[src/rtl/alu_share_ctrl.sv]
`default_nettype none
// ============================================================================
// Module   : alu_share_ctrl
// Purpose  : Time-shares one external ALU between two requesters
//            (port 0 = execute stage, port 1 = branch/address unit).
//            Round-robin arbitration, operand latching, one-cycle ALU
//            drive and registered result / zero / illegal-opcode flags.
// Ports    : clk, rst_n                   clock, async active-low reset
//            reqN_valid/ready/a/b/op      request channel per port (N=0,1)
//            rspN_valid/ready             response channel per port
//            rsp_result/zero/err          shared registered response data
//            alu_a/b/ctrl -> ALU,  alu_result/zero <- ALU
// Revision : 1.0  initial release
// ============================================================================
module alu_share_ctrl #(
  parameter int WIDTH = 32,
  parameter int OPW   = 4
) (
  input  logic             clk,
  input  logic             rst_n,
  input  logic             req0_valid,
  output logic             req0_ready,
  input  logic [WIDTH-1:0] req0_a,
  input  logic [WIDTH-1:0] req0_b,
  input  logic [OPW-1:0]   req0_op,
  output logic             rsp0_valid,
  input  logic             rsp0_ready,
  input  logic             req1_valid,
  output logic             req1_ready,
  input  logic [WIDTH-1:0] req1_a,
  input  logic [WIDTH-1:0] req1_b,
  input  logic [OPW-1:0]   req1_op,
  output logic             rsp1_valid,
  input  logic             rsp1_ready,
  output logic [WIDTH-1:0] rsp_result,
  output logic             rsp_zero,
  output logic             rsp_err,
  output logic [WIDTH-1:0] alu_a,
  output logic [WIDTH-1:0] alu_b,
  output logic [OPW-1:0]   alu_ctrl,
  input  logic [WIDTH-1:0] alu_result,
  input  logic             alu_zero
);

  localparam logic [OPW-1:0] c_op_add = OPW'(4'b0000);
  localparam logic [OPW-1:0] c_op_sub = OPW'(4'b0001);
  localparam logic [OPW-1:0] c_op_and = OPW'(4'b0010);
  localparam logic [OPW-1:0] c_op_or  = OPW'(4'b0100);
  localparam logic [OPW-1:0] c_op_sll = OPW'(4'b1000);
  localparam logic [OPW-1:0] c_op_srl = OPW'(4'b0011);

  typedef enum logic [1:0] {
    S_IDLE = 2'd0,
    S_EXEC = 2'd1,
    S_RESP = 2'd2
  } state_t;

  state_t           r_state;
  state_t           w_next;
  logic             r_last_grant;  // port served by the most recent handshake
  logic             r_owner;       // port owning the transaction in flight
  logic [WIDTH-1:0] r_a;
  logic [WIDTH-1:0] r_b;
  logic [OPW-1:0]   r_op;
  logic [WIDTH-1:0] r_result;
  logic             r_zero;
  logic             r_err;

  logic             w_any;
  logic             w_grant;
  logic             w_accept;
  logic             w_legal;

  // On a tie the port not served last wins; otherwise the lone requester.
  assign w_any    = req0_valid | req1_valid;
  assign w_grant  = (req0_valid & req1_valid) ? ~r_last_grant : req1_valid;
  assign w_accept = (r_state == S_IDLE) && w_any;

  assign w_legal = (r_op == c_op_add) || (r_op == c_op_sub) ||
                   (r_op == c_op_and) || (r_op == c_op_or)  ||
                   (r_op == c_op_sll) || (r_op == c_op_srl);

  // --------------------------------------------------------------------------
  // FSM state register
  // --------------------------------------------------------------------------
  always_ff @(posedge clk or negedge rst_n) begin
    if (!rst_n) begin
      r_state <= S_IDLE;
    end else begin
      r_state <= w_next;
    end
  end

  // --------------------------------------------------------------------------
  // Next state and handshake outputs
  // --------------------------------------------------------------------------
  always_comb begin
    w_next     = r_state;
    req0_ready = 1'b0;
    req1_ready = 1'b0;
    rsp0_valid = 1'b0;
    rsp1_valid = 1'b0;
    case (r_state)
      S_IDLE: begin
        // Readies are combinational from the valids, so hold them low while
        // reset is asserted to keep the outputs at their reset values.
        if (rst_n && w_any) begin
          req0_ready = ~w_grant;
          req1_ready = w_grant;
          w_next     = S_EXEC;
        end
      end
      S_EXEC: begin
        w_next = S_RESP;
      end
      S_RESP: begin
        rsp0_valid = ~r_owner;
        rsp1_valid = r_owner;
        if (r_owner ? rsp1_ready : rsp0_ready) begin
          w_next = S_IDLE;
        end
      end
      default: begin
        w_next = S_IDLE;
      end
    endcase
  end

  // --------------------------------------------------------------------------
  // Operand latch and response registers
  // --------------------------------------------------------------------------
  always_ff @(posedge clk or negedge rst_n) begin
    if (!rst_n) begin
      r_last_grant <= 1'b1;
      r_owner      <= 1'b0;
      r_a          <= '0;
      r_b          <= '0;
      r_op         <= '0;
      r_result     <= '0;
      r_zero       <= 1'b0;
      r_err        <= 1'b0;
    end else begin
      if (w_accept) begin
        r_a          <= w_grant ? req1_a  : req0_a;
        r_b          <= w_grant ? req1_b  : req0_b;
        r_op         <= w_grant ? req1_op : req0_op;
        r_owner      <= w_grant;
        r_last_grant <= w_grant;
      end
      if (r_state == S_EXEC) begin
        // An illegal code leaves the ALU output undefined, so never sample it.
        if (w_legal) begin
          r_result <= alu_result;
          r_zero   <= alu_zero;
          r_err    <= 1'b0;
        end else begin
          r_result <= '0;
          r_zero   <= 1'b0;
          r_err    <= 1'b1;
        end
      end
    end
  end

  // The ALU inputs simply follow the operand latch, which holds between ops.
  assign alu_a      = r_a;
  assign alu_b      = r_b;
  assign alu_ctrl   = r_op;
  assign rsp_result = r_result;
  assign rsp_zero   = r_zero;
  assign rsp_err    = r_err;

endmodule
`default_nettype wire

[config.mk]
export PLATFORM = ihp-sg13g2
export DESIGN_NAME = alu_share_ctrl
export DESIGN_NICKNAME = d
export VERILOG_FILES = /design/src/rtl/alu_share_ctrl.sv
export SDC_FILE = /design/constraint.sdc
export NUM_CORES = 1
export LEC_CHECK = 0
export ABC_AREA = 0
export ABC_CLOCK_PERIOD_IN_PS = 1300
export BUFFER_PORTS_ARGS = -buffer_cell sg13g2_buf_2
export CAP_MARGIN = 0
export CORE_ASPECT_RATIO = 0.8
export CORE_MARGIN = 24
export CORE_UTILIZATION = 40
export DETAILED_ROUTE_END_ITERATION = 6
export MAX_ROUTING_LAYER = Metal4
export PLACE_DENSITY = 0.69
export SYNTH_ARGS = -nofsm -noshare
export SYNTH_HDL_FRONTEND = slang
export SYNTH_SLANG_ARGS = --single-unit
[constraint.sdc]
create_clock -name clk -period 1.3 [get_ports clk]
set_input_delay 0.13 -clock clk [delete_from_list [all_inputs] [get_ports clk]]
set_output_delay 0.13 -clock clk [all_outputs]
set_load 0.005 [all_outputs]
==> flow_metrics.env, run 1 <==
export IMPL_status="finished, violations left"
export IMPL_violations="fanout limit"
export IMPL_synth_flop_cell="dfrbpq_1"
export IMPL_p_int_mw=10.6
export IMPL_synth_area_sq_um=10300
export IMPL_reg2reg_depth=6
export IMPL_area_growth_pct=36.9
export IMPL_wl_per_cell_microns=31.8
export IMPL_startpoint_type="flip-flop"
export IMPL_ys_seq_elements=106
export IMPL_setup_slack_ps=78.0
export IMPL_worstPathArrival_ps=1090
export IMPL_htreeDepth=4
export IMPL_powerDensity_nw_per_um2=1050
export IMPL_drive_gt1_share_pct=34.4
export IMPL_grt_ovfl_total=0
export IMPL_worst_pin_slew_ps=244
export IMPL_holdPathEnd="rsp_result[24]"
export IMPL_final_max_slew_violation_count=0
export IMPL_skew_ps=4.08
export IMPL_port_buffers=280
export IMPL_cp_max_fo=6
export IMPL_cts_root_buf="buf_8"
export IMPL_grt_max_degree=17
export IMPL_clkTransAtPathRegs_ps=30
export IMPL_synth_area_top_cells="dfrbpq_1, nand4_1, o21ai_1"
export IMPL_fmax_mhz=818
export IMPL_swShare_pct=28.3
export IMPL_clockBufferDepth=2
export IMPL_combPwrFrac_pct=33.8
export IMPL_gp_congestion=0.774
export IMPL_syn_avg_cell_area_sq_um=17.6
export IMPL_hold_depth=3
export IMPL_multi_input_area_sq_um=3810
export IMPL_critPathRequiredTime_ps=1170
export IMPL_cts_buffers=17
export IMPL_grt_usage_pct=13.1
export IMPL_place_ws_ps=148
export IMPL_rsz0062_at_grt="true"
export IMPL_n_fill_cell=1377
export IMPL_crit_start="r_state[1]"
export IMPL_vias=5942
export IMPL_n_tap_cell=0
export IMPL_regArea_sq_um=5200
export IMPL_fin_crit_sh_pct=94.0
export IMPL_worstSetupPathType="flip-flop to primary output"
export IMPL_dpl_hpwl_mm=26.3
export IMPL_seq_power_share_pct=47.3
export IMPL_yosysTopAreaCell="dfrbpq_1"
export IMPL_yosysMostFrequentCell="nand4_1"
export IMPL_synth_top_cells_by_count="nand4_1, dfrbpq_1, o21ai_1"
export IMPL_finalHoldViolCount=0
export IMPL_worstSkewPairLatency_ps=290
export IMPL_start_util_pct=41.2
export IMPL_maxCapViolations=0
export IMPL_tritoncts="built"
export IMPL_drc=0
export IMPL_diodes=0
export IMPL_pin_count=281
export IMPL_antenna_found_initial=0
export IMPL_fin_crit_ps=1220
export IMPL_finalSetupViolations=0
export IMPL_nNetsFinal=1163
export IMPL_die_area_sq_um=43600
export IMPL_yosys_cell_types_count=23
export IMPL_yosysTopAreaCellShare_pct=50.4
export IMPL_min_path_type="primary input to flip-flop"
export IMPL_synthCells=584
export IMPL_p_sw_mw=4.18
export IMPL_min_delay_start="alu_result[24]"
export IMPL_end_kind="primary output"
export IMPL_clock_power_share_pct=18.9
export IMPL_dieHeight_microns=192
export IMPL_grt_pass1_wl_mm=46.5
export IMPL_clock_sinks=106
export IMPL_antenna_left=0
export IMPL_whs_ps=20.4
export IMPL_drv_fanout=1
export IMPL_slew_headroom_pct=90.3
export IMPL_placementRows=37
export IMPL_rr_startpoint="r_state[0]"
export IMPL_p_leak_nw=791
export IMPL_core_area_sq_um=25000
export IMPL_grt_pass1_vias=6412
export IMPL_yosysWarnings=1
export IMPL_dieWidth_microns=227
export IMPL_rr_endpoint="rsp_result[11]"
export IMPL_rrSetupSlack_ps=120
export IMPL_ir_drop_v=0.0141
export IMPL_synth_nets=759
export IMPL_drt_initial_drc_count=390
export IMPL_wl_mm=31.6
export IMPL_viasPerCell=5.99
export IMPL_ys_seq_area_share_pct=50.4
export IMPL_firstDrtPassIters=5
==> stage by stage <==
stage	utilization [%]	cell area [sq um]	total power, mW	setup TNS [ps]	std cells
global route	56.4	14100	15.7	-12.0	992
global placement	51.1	12800	11.8	0	937
floorplan	-	10300	10.2	0	584
CTS	56.0	14000	14.8	0	988
detailed placement	51.1	12800	11.9	0	937
finish	56.4	14100	14.8	0	992
==> layer usage <==
metal | vias up | wire length (microns) | part of all wire, % | track usage, %
Metal5 | - | 0 | 0 | -
Metal3 | 113 | 15500 | 49 | 16.9
Metal2 | 2738 | 15400 | 49 | 21.3
Metal4 | 0 | 672 | 2.1 | 0.152
Metal1 | 3091 | - | - | -
==> cell usage in the layout (no fill, tap or decap), drive strengths merged, types with 2 or more instances in the layout <==
cell           n
and3           2
nand4        136
o21ai         71
nor2           5
buf          455
inv            9
a22oi         33
nand2         67
dlygate4sd3   27
mux2           2
nand3         68
a21o           2
nand2b         4
dfrbpq       106
and2           2
==> power by group through the flow <==
stage | sequential [mW] | clock [mW] | combinational (mW)
after floorplan | 6.97 | 0 | 3.20
after global placement | 7.01 | 0 | 4.76
after detailed placement | 7.05 | 0 | 4.81
after CTS | 7.02 | 2.85 | 4.91
after global routing | 7.13 | 2.96 | 5.57
final | 7.00 | 2.79 | 5.01
==> worst max-delay path, cell delays in order, from the launching register on <==
cell,delay [ps]
dfrbpq_2,190
nor2_2,100
buf_8,100
buf_4,100
and3_1,130
and2_1,90
buf_2,90
==> cell type report <==
type | instances | share of cell area, %
Clock buffer | 17 | 5.31
Clock inverter | 6 | 0.231
Inverter | 3 | 0.116
Multi-Input combinational cell | 395 | 27.0
Sequential cell | 106 | 36.8
Timing Repair Buffer | 465 | 30.5
==> kinds of logic after synthesis <==
logic type | Yosys count | share of synthesized area, %
AO/OA/AOI/OAI | 106 | 9.97
flip-flops | 106 | 50.4
multiplexers | 2 | 0.352
AND/OR/NAND/NOR | 287 | 26.6
buffers and inverters | 83 | 12.7
==> worst max-delay path by stage <==
stage	endpoint	cells after the start
2_1_floorplan	alu_b[10]	6
3_3_place_gp	alu_b[18]	6
3_5_place_dp	alu_b[15]	6
4_1_cts	req1_ready	6
5_1_grt	req0_ready	6
6_report	req0_ready	6
==> registers in the layout, summed over array words and instances, names as in the netlist <==
| signal | count |
|---|---|
| rsp_err | 1 |
| rsp_result | 32 |
| r_owner | 1 |
| alu_a | 32 |
| r_state | 2 |
| alu_b | 32 |
| alu_ctrl | 4 |
| r_last_grant | 1 |
| rsp_zero | 1 |
==> timing repair <==
item | CTS | global route
setup buffers | 1 | 4
endpoints found under the setup margin | 2 | 10
endpoints found under the hold margin | 27 | 0
resized for setup | 5 | 9
hold buffers | 27 | 0
pin swaps | 0 | 1
No activity file was read; power rests on OpenSTA's default activity.
==> inputs of run 2 (changes only) <==
Settings changed: CORE_UTILIZATION 40 to 45, PLACE_DENSITY 0.69 to 0.81.
==> run 2 against run 1 <==
Compared with the run above: combinational power down 4%; first-iteration DRC count down 8.2%; register-to-register slack hardly changed; the run still ends with fanout limit unresolved; highest routed layer unchanged; largest cell class unchanged; clock skew is 1.0 ps lower; final cell count down 1.8%; global-route usage up 0.80 points.
==> flow_metrics.env, run 2 (same netlist as run 1, synthesis figures left out) <==
export IMPL_grt_pass1_wl_mm=45.4
export IMPL_drive_gt1_share_pct=35.0
export IMPL_total_power_mw=14.6
export IMPL_startpoint_type="flip-flop"
export IMPL_fin_crit_ps=1220
export IMPL_whs_ps=15.7
export IMPL_area_growth_pct=35.1
export IMPL_worstSetupPathType="flip-flop to primary output"
export IMPL_wl_per_cell_microns=31.9
export IMPL_seq_power_share_pct=47.9
export IMPL_combPwrFrac_pct=33.0
export IMPL_end_kind="primary output"
export IMPL_path_buf_inv=3
export IMPL_status="finished, violations left"
export IMPL_n_fill_cell=1160
export IMPL_fin_crit_sh_pct=93.5
export IMPL_dieHeight_microns=183
export IMPL_slew_headroom_pct=90.6
export IMPL_min_path_type="primary input to flip-flop"
export IMPL_maxCapViolations=0
export IMPL_fmax_mhz=823
export IMPL_pin_count=281
export IMPL_clockBufferDepth=2
export IMPL_finish_instance_area_sq_um=13900
export IMPL_port_buffers=280
export IMPL_dieWidth_microns=217
export IMPL_grt_ovfl_total=0
export IMPL_worstSkewPairLatency_ps=290
export IMPL_p_int_mw=10.5
export IMPL_crit_start="r_state[1]"
export IMPL_die_area_sq_um=39800
export IMPL_finalSetupTns_ps=0
export IMPL_start_util_pct=46.1
export IMPL_viasPerCell=6.10
export IMPL_path_cells="nor2_2, buf_8, buf_4, and3_2, and2_1, buf_2"
export IMPL_drc=0
export IMPL_powerDensity_nw_per_um2=1050
export IMPL_min_delay_start="alu_result[31]"
export IMPL_place_area_sq_um=12700
export IMPL_final_common_cell="buf_2"
export IMPL_cp_max_fo=6
export IMPL_placementRows=35
export IMPL_vias=5938
export IMPL_tritoncts="built"
export IMPL_dpl_hpwl_mm=25.4
export IMPL_regArea_sq_um=5200
export IMPL_grt_max_degree=17
export IMPL_clkTransAtPathRegs_ps=30
export IMPL_drt_initial_drc_count=358
export IMPL_antenna_left=0
export IMPL_cts_buffers=17
export IMPL_nNetsFinal=1145
export IMPL_n_tap_cell=0
export IMPL_finalSetupViolations=0
export IMPL_core_area_sq_um=22400
export IMPL_critPathRequiredTime_ps=1170
export IMPL_rsz0062_at_grt="false"
export IMPL_grt_pass1_vias=6302
export IMPL_cpMaxStageDelayCell="dfrbpq_2"
export IMPL_violations="fanout limit"
export IMPL_firstDrtPassIters=4
export IMPL_clock_power_share_pct=19.1
export IMPL_p_leak_nw=633
export IMPL_finalHoldViolCount=0
export IMPL_final_max_slew_violation_count=0
export IMPL_p_sw_mw=4.16
export IMPL_gp_congestion=0.783
export IMPL_grt_usage_pct=13.9
export IMPL_ir_drop_v=0.0336
export IMPL_wl_mm=31.0
export IMPL_htreeDepth=4
export IMPL_skew_ps=3.04
export IMPL_rr_startpoint="r_state[1]"
export IMPL_swShare_pct=28.4
export IMPL_worst_pin_slew_ps=237
export IMPL_clock_sinks=106
export IMPL_slowest_delay_ps=200
export IMPL_critPathTopFamily="simple AND/OR/NAND/NOR gates"
export IMPL_diodes=0
export IMPL_cts_root_buf="buf_8"
export IMPL_multi_input_area_sq_um=3810
export IMPL_drv_fanout=1
export IMPL_antenna_found_initial=0
export IMPL_mostFrequentLayoutCells="buf_2, nand4_1, buf_1"
export IMPL_worstPathArrival_ps=1090
[run 2: changes by cell type in the layout (fill, tap and decap cells not counted), sizes merged]
cell,before,now
buf,455,442
dlygate4sd3,27,22
[run 2: final timing paths]
check                                 endpoint  slack, ps  cells past startpoint
worst max-delay path                req1_ready         80                      6
worst min register to register   rsp_result[3]        290                      2
worst max register to register       alu_a[20]        110                      7
max in group asynchronous             alu_a[6]        740                      3
worst min-delay path            rsp_result[31]         20                      3
min in group asynchronous            alu_b[17]         70                      1
[run 2: power by group through the flow]
stage | Clock (mW) | Combinational, mW | Sequential, mW
6_report | 2.80 | 4.83 | 7.01
5_1_grt | 2.95 | 5.35 | 7.13
4_1_cts | 2.84 | 4.81 | 7.00
3_5_place_dp | 0 | 4.73 | 7.03
3_3_place_gp | 0 | 4.65 | 6.98
2_1_floorplan | 0 | 3.20 | 6.97
[run 2: repair_timing]
item / in CTS / in global routing
hold buffers: 22 / 0
setup endpoints to repair: 1 / 1
pin swaps: 1 / 1
endpoints found under the hold margin: 22 / 0
gates cloned: 0 / 0
setup buffers: 1 / 3
resized for setup: 1 / 4
[run 2: area by class of cell]
type	instances	share of cell area, %
clock buffer	17	5.38
clock inverter	6	0.235
inverter	3	0.117
multi-input combinational	395	27.3
sequential	106	37.3
timing repair buffer	447	29.6
[run 2: worst register-to-register path, stage by stage (launching register included)]
cell	delay [ps]
dfrbpq_2	200
nor2_2	80
buf_8	90
buf_1	130
buf_1	160
buf_1	180
nand4_1	160
nand3_1	70
[run 2: per-stage QoR]
step	worst slack, ps	std cells	util [%]
6_report	84.9	974	62.3
2_1_floorplan	494	584	-
4_1_cts	6.97	971	62.2
3_3_place_gp	235	925	57.0
5_1_grt	10.6	974	62.3
3_5_place_dp	167	925	57.0
[run 2: routing by layer]
layer	track usage [%]	vias to the layer above	wire, microns
Metal5	-	-	0
Metal4	0	0	541
Metal3	17.3	117	14800
Metal2	23.4	2767	15700
Metal1	-	3054	-
==> inputs of run 3 (changes only) <==
--- a/constraint.sdc
+++ b/constraint.sdc
@@ -3,2 +3,2 @@
 set_output_delay 0.13 -clock clk [all_outputs]
-set_load 0.005 [all_outputs]
+set_load 0.02 [all_outputs]
==> run 3 against run 2 <==
Compared with the run above: the run still ends with fanout limit unresolved; register-to-register slack gained 80 ps; setup slack gained 18 ps; count of clock-buffer cells in the layout is the same; critical path depth is the same; global-route usage grew 0.46 points; flip-flop and latch count is the same; total power grew 5.9%; clock power is essentially flat; largest cell class unchanged.
==> flow_metrics.env, run 3 (same netlist as run 1, synthesis figures left out) <==
export IMPL_cts_buffers=17
export IMPL_p_leak_nw=641
export IMPL_clockBufferDepth=2
export IMPL_clkTransAtPathRegs_ps=30
export IMPL_fmax_mhz=835
export IMPL_wl_per_cell_microns=33.0
export IMPL_htreeDepth=4
export IMPL_vias=6087
export IMPL_place_area_sq_um=12700
export IMPL_routed_top_layer="Metal4"
export IMPL_grt_max_degree=17
export IMPL_drive_gt1_share_pct=34.9
export IMPL_die_area_sq_um=39800
export IMPL_wl_mm=32.1
export IMPL_final_max_slew_violation_count=0
export IMPL_drc=0
export IMPL_dieHeight_microns=183
export IMPL_drt_initial_drc_count=339
export IMPL_finalHoldViolCount=0
export IMPL_grt_pass1_vias=6334
export IMPL_skew_ps=9.29
export IMPL_routedLengthmetal2_mm=15.9
export IMPL_mostFrequentLayoutCells="buf_2, nand4_1, dfrbpq_1"
export IMPL_worst_pin_slew_ps=227
export IMPL_grt_ovfl_total=0
export IMPL_firstDrtPassIters=6
export IMPL_powerDensity_nw_per_um2=1110
export IMPL_routed_wl_metal3_mm=14.9
export IMPL_slew_headroom_pct=90.9
export IMPL_critPathRequiredTime_ps=1170
export IMPL_pin_count=281
export IMPL_rsz0062_at_grt="false"
export IMPL_min_path_type="primary input to flip-flop"
export IMPL_final_common_cell="buf_2"
export IMPL_antenna_left=0
export IMPL_dpl_hpwl_mm=25.6
export IMPL_diodes=0
export IMPL_dp_cells=918
export IMPL_maxCapViolations=0
export IMPL_viasPerCell=6.27
export IMPL_startpoint_type="flip-flop"
export IMPL_worstSetupPathType="flip-flop to primary output"
export IMPL_finish_instance_area_sq_um=14000
export IMPL_worstPathArrival_ps=1070
export IMPL_grt_pass1_wl_mm=46.8
export IMPL_worstSkewPairLatency_ps=300
export IMPL_dieWidth_microns=217
export IMPL_violations="fanout limit"
export IMPL_placementRows=35
export IMPL_start_util_pct=46.1
export IMPL_finalSetupTns_ps=0
export IMPL_area_growth_pct=35.6
export IMPL_drv_fanout=1
export IMPL_finalSetupViolations=0
export IMPL_n_tap_cell=0
export IMPL_final_cells=971
export IMPL_wl_metal4_mm=1.26
export IMPL_fin_crit_ps=1200
export IMPL_fin_crit_sh_pct=92.1
export IMPL_antenna_found_initial=0
export IMPL_cp_max_fo=8
export IMPL_port_buffers=280
export IMPL_nNetsFinal=1142
export IMPL_cts_root_buf="buf_8"
export IMPL_end_kind="primary output"
export IMPL_ir_drop_v=0.0162
export IMPL_core_area_sq_um=22400
export IMPL_gp_congestion=0.773
export IMPL_tritoncts="built"
export IMPL_grt_usage_pct=14.4
export IMPL_status="finished, violations left"
export IMPL_clock_sinks=106
==> run 3: worst max-delay path, cell delays in order, from the launching register on <==
cell,delay [ps]
dfrbpq_2,200
nor2_2,70
buf_8,90
buf_1,70
and3_1,140
and2_2,120
buf_8,80
==> run 3: final cells by class <==
type | instances | area [sq um]
multi-input combinational | 395 | 3810
sequential | 106 | 5200
timing repair buffer | 444 | 4170
fill | 1111 | 8380
clock inverter | 6 | 32.7
inverter | 3 | 16.3
clock buffer | 17 | 749
==> run 3: routing by layer <==
| layer | global-route usage, % | up-vias |
|---|---|---|
| Metal4 | 0.345 | 0 |
| Metal1 | - | 3046 |
| Metal5 | - | - |
| Metal3 | 17.2 | 210 |
| Metal2 | 24.7 | 2831 |
==> run 3: worst paths after layout <==
path | startpoint | end | slack [ps] | depth (start not counted)
hold / removal | alu_result[15] | rsp_result[15] | 20 | 3
hold reg to reg | rsp_result[9] | rsp_result[9] | 290 | 2
max in group asynchronous | rst_n | alu_a[14] | 730 | 4
setup reg to reg | r_state[1] | alu_a[28] | 190 | 6
min in group asynchronous | rst_n | rsp_result[3] | 100 | 1
setup / recovery | r_state[1] | req1_ready | 100 | 6
==> run 3: per-stage QoR <==
stage | setup slack, ps | hold WS [ps] | power (mW) | utilization [%]
after floorplan | 461 | 214 | 10.9 | -
after global placement | 250 | 273 | 12.4 | 56.8
after detailed placement | 219 | 279 | 12.6 | 56.8
after CTS | 6.53 | 0.301 | 15.5 | 62.0
after global routing | 9.88 | 2.65 | 16.3 | 62.5
final | 103 | 17.3 | 15.5 | 62.5
==> run 3: power breakdown <==
| group | internal (mW) | switching [mW] |
|---|---|---|
| clock network | 1.86 | 0.934 |
| logic | 2.18 | 3.52 |
| registers | 6.48 | 0.529 |
| total | 10.5 | 4.98 |
==> run 3: timing repair <==
action / CTS / global route
hold endpoints to repair: 23 / 4
gates resized for setup: 0 / 5
setup buffers: 0 / 2
endpoints found under the setup margin: 0 / 2
hold buffers: 23 / 5
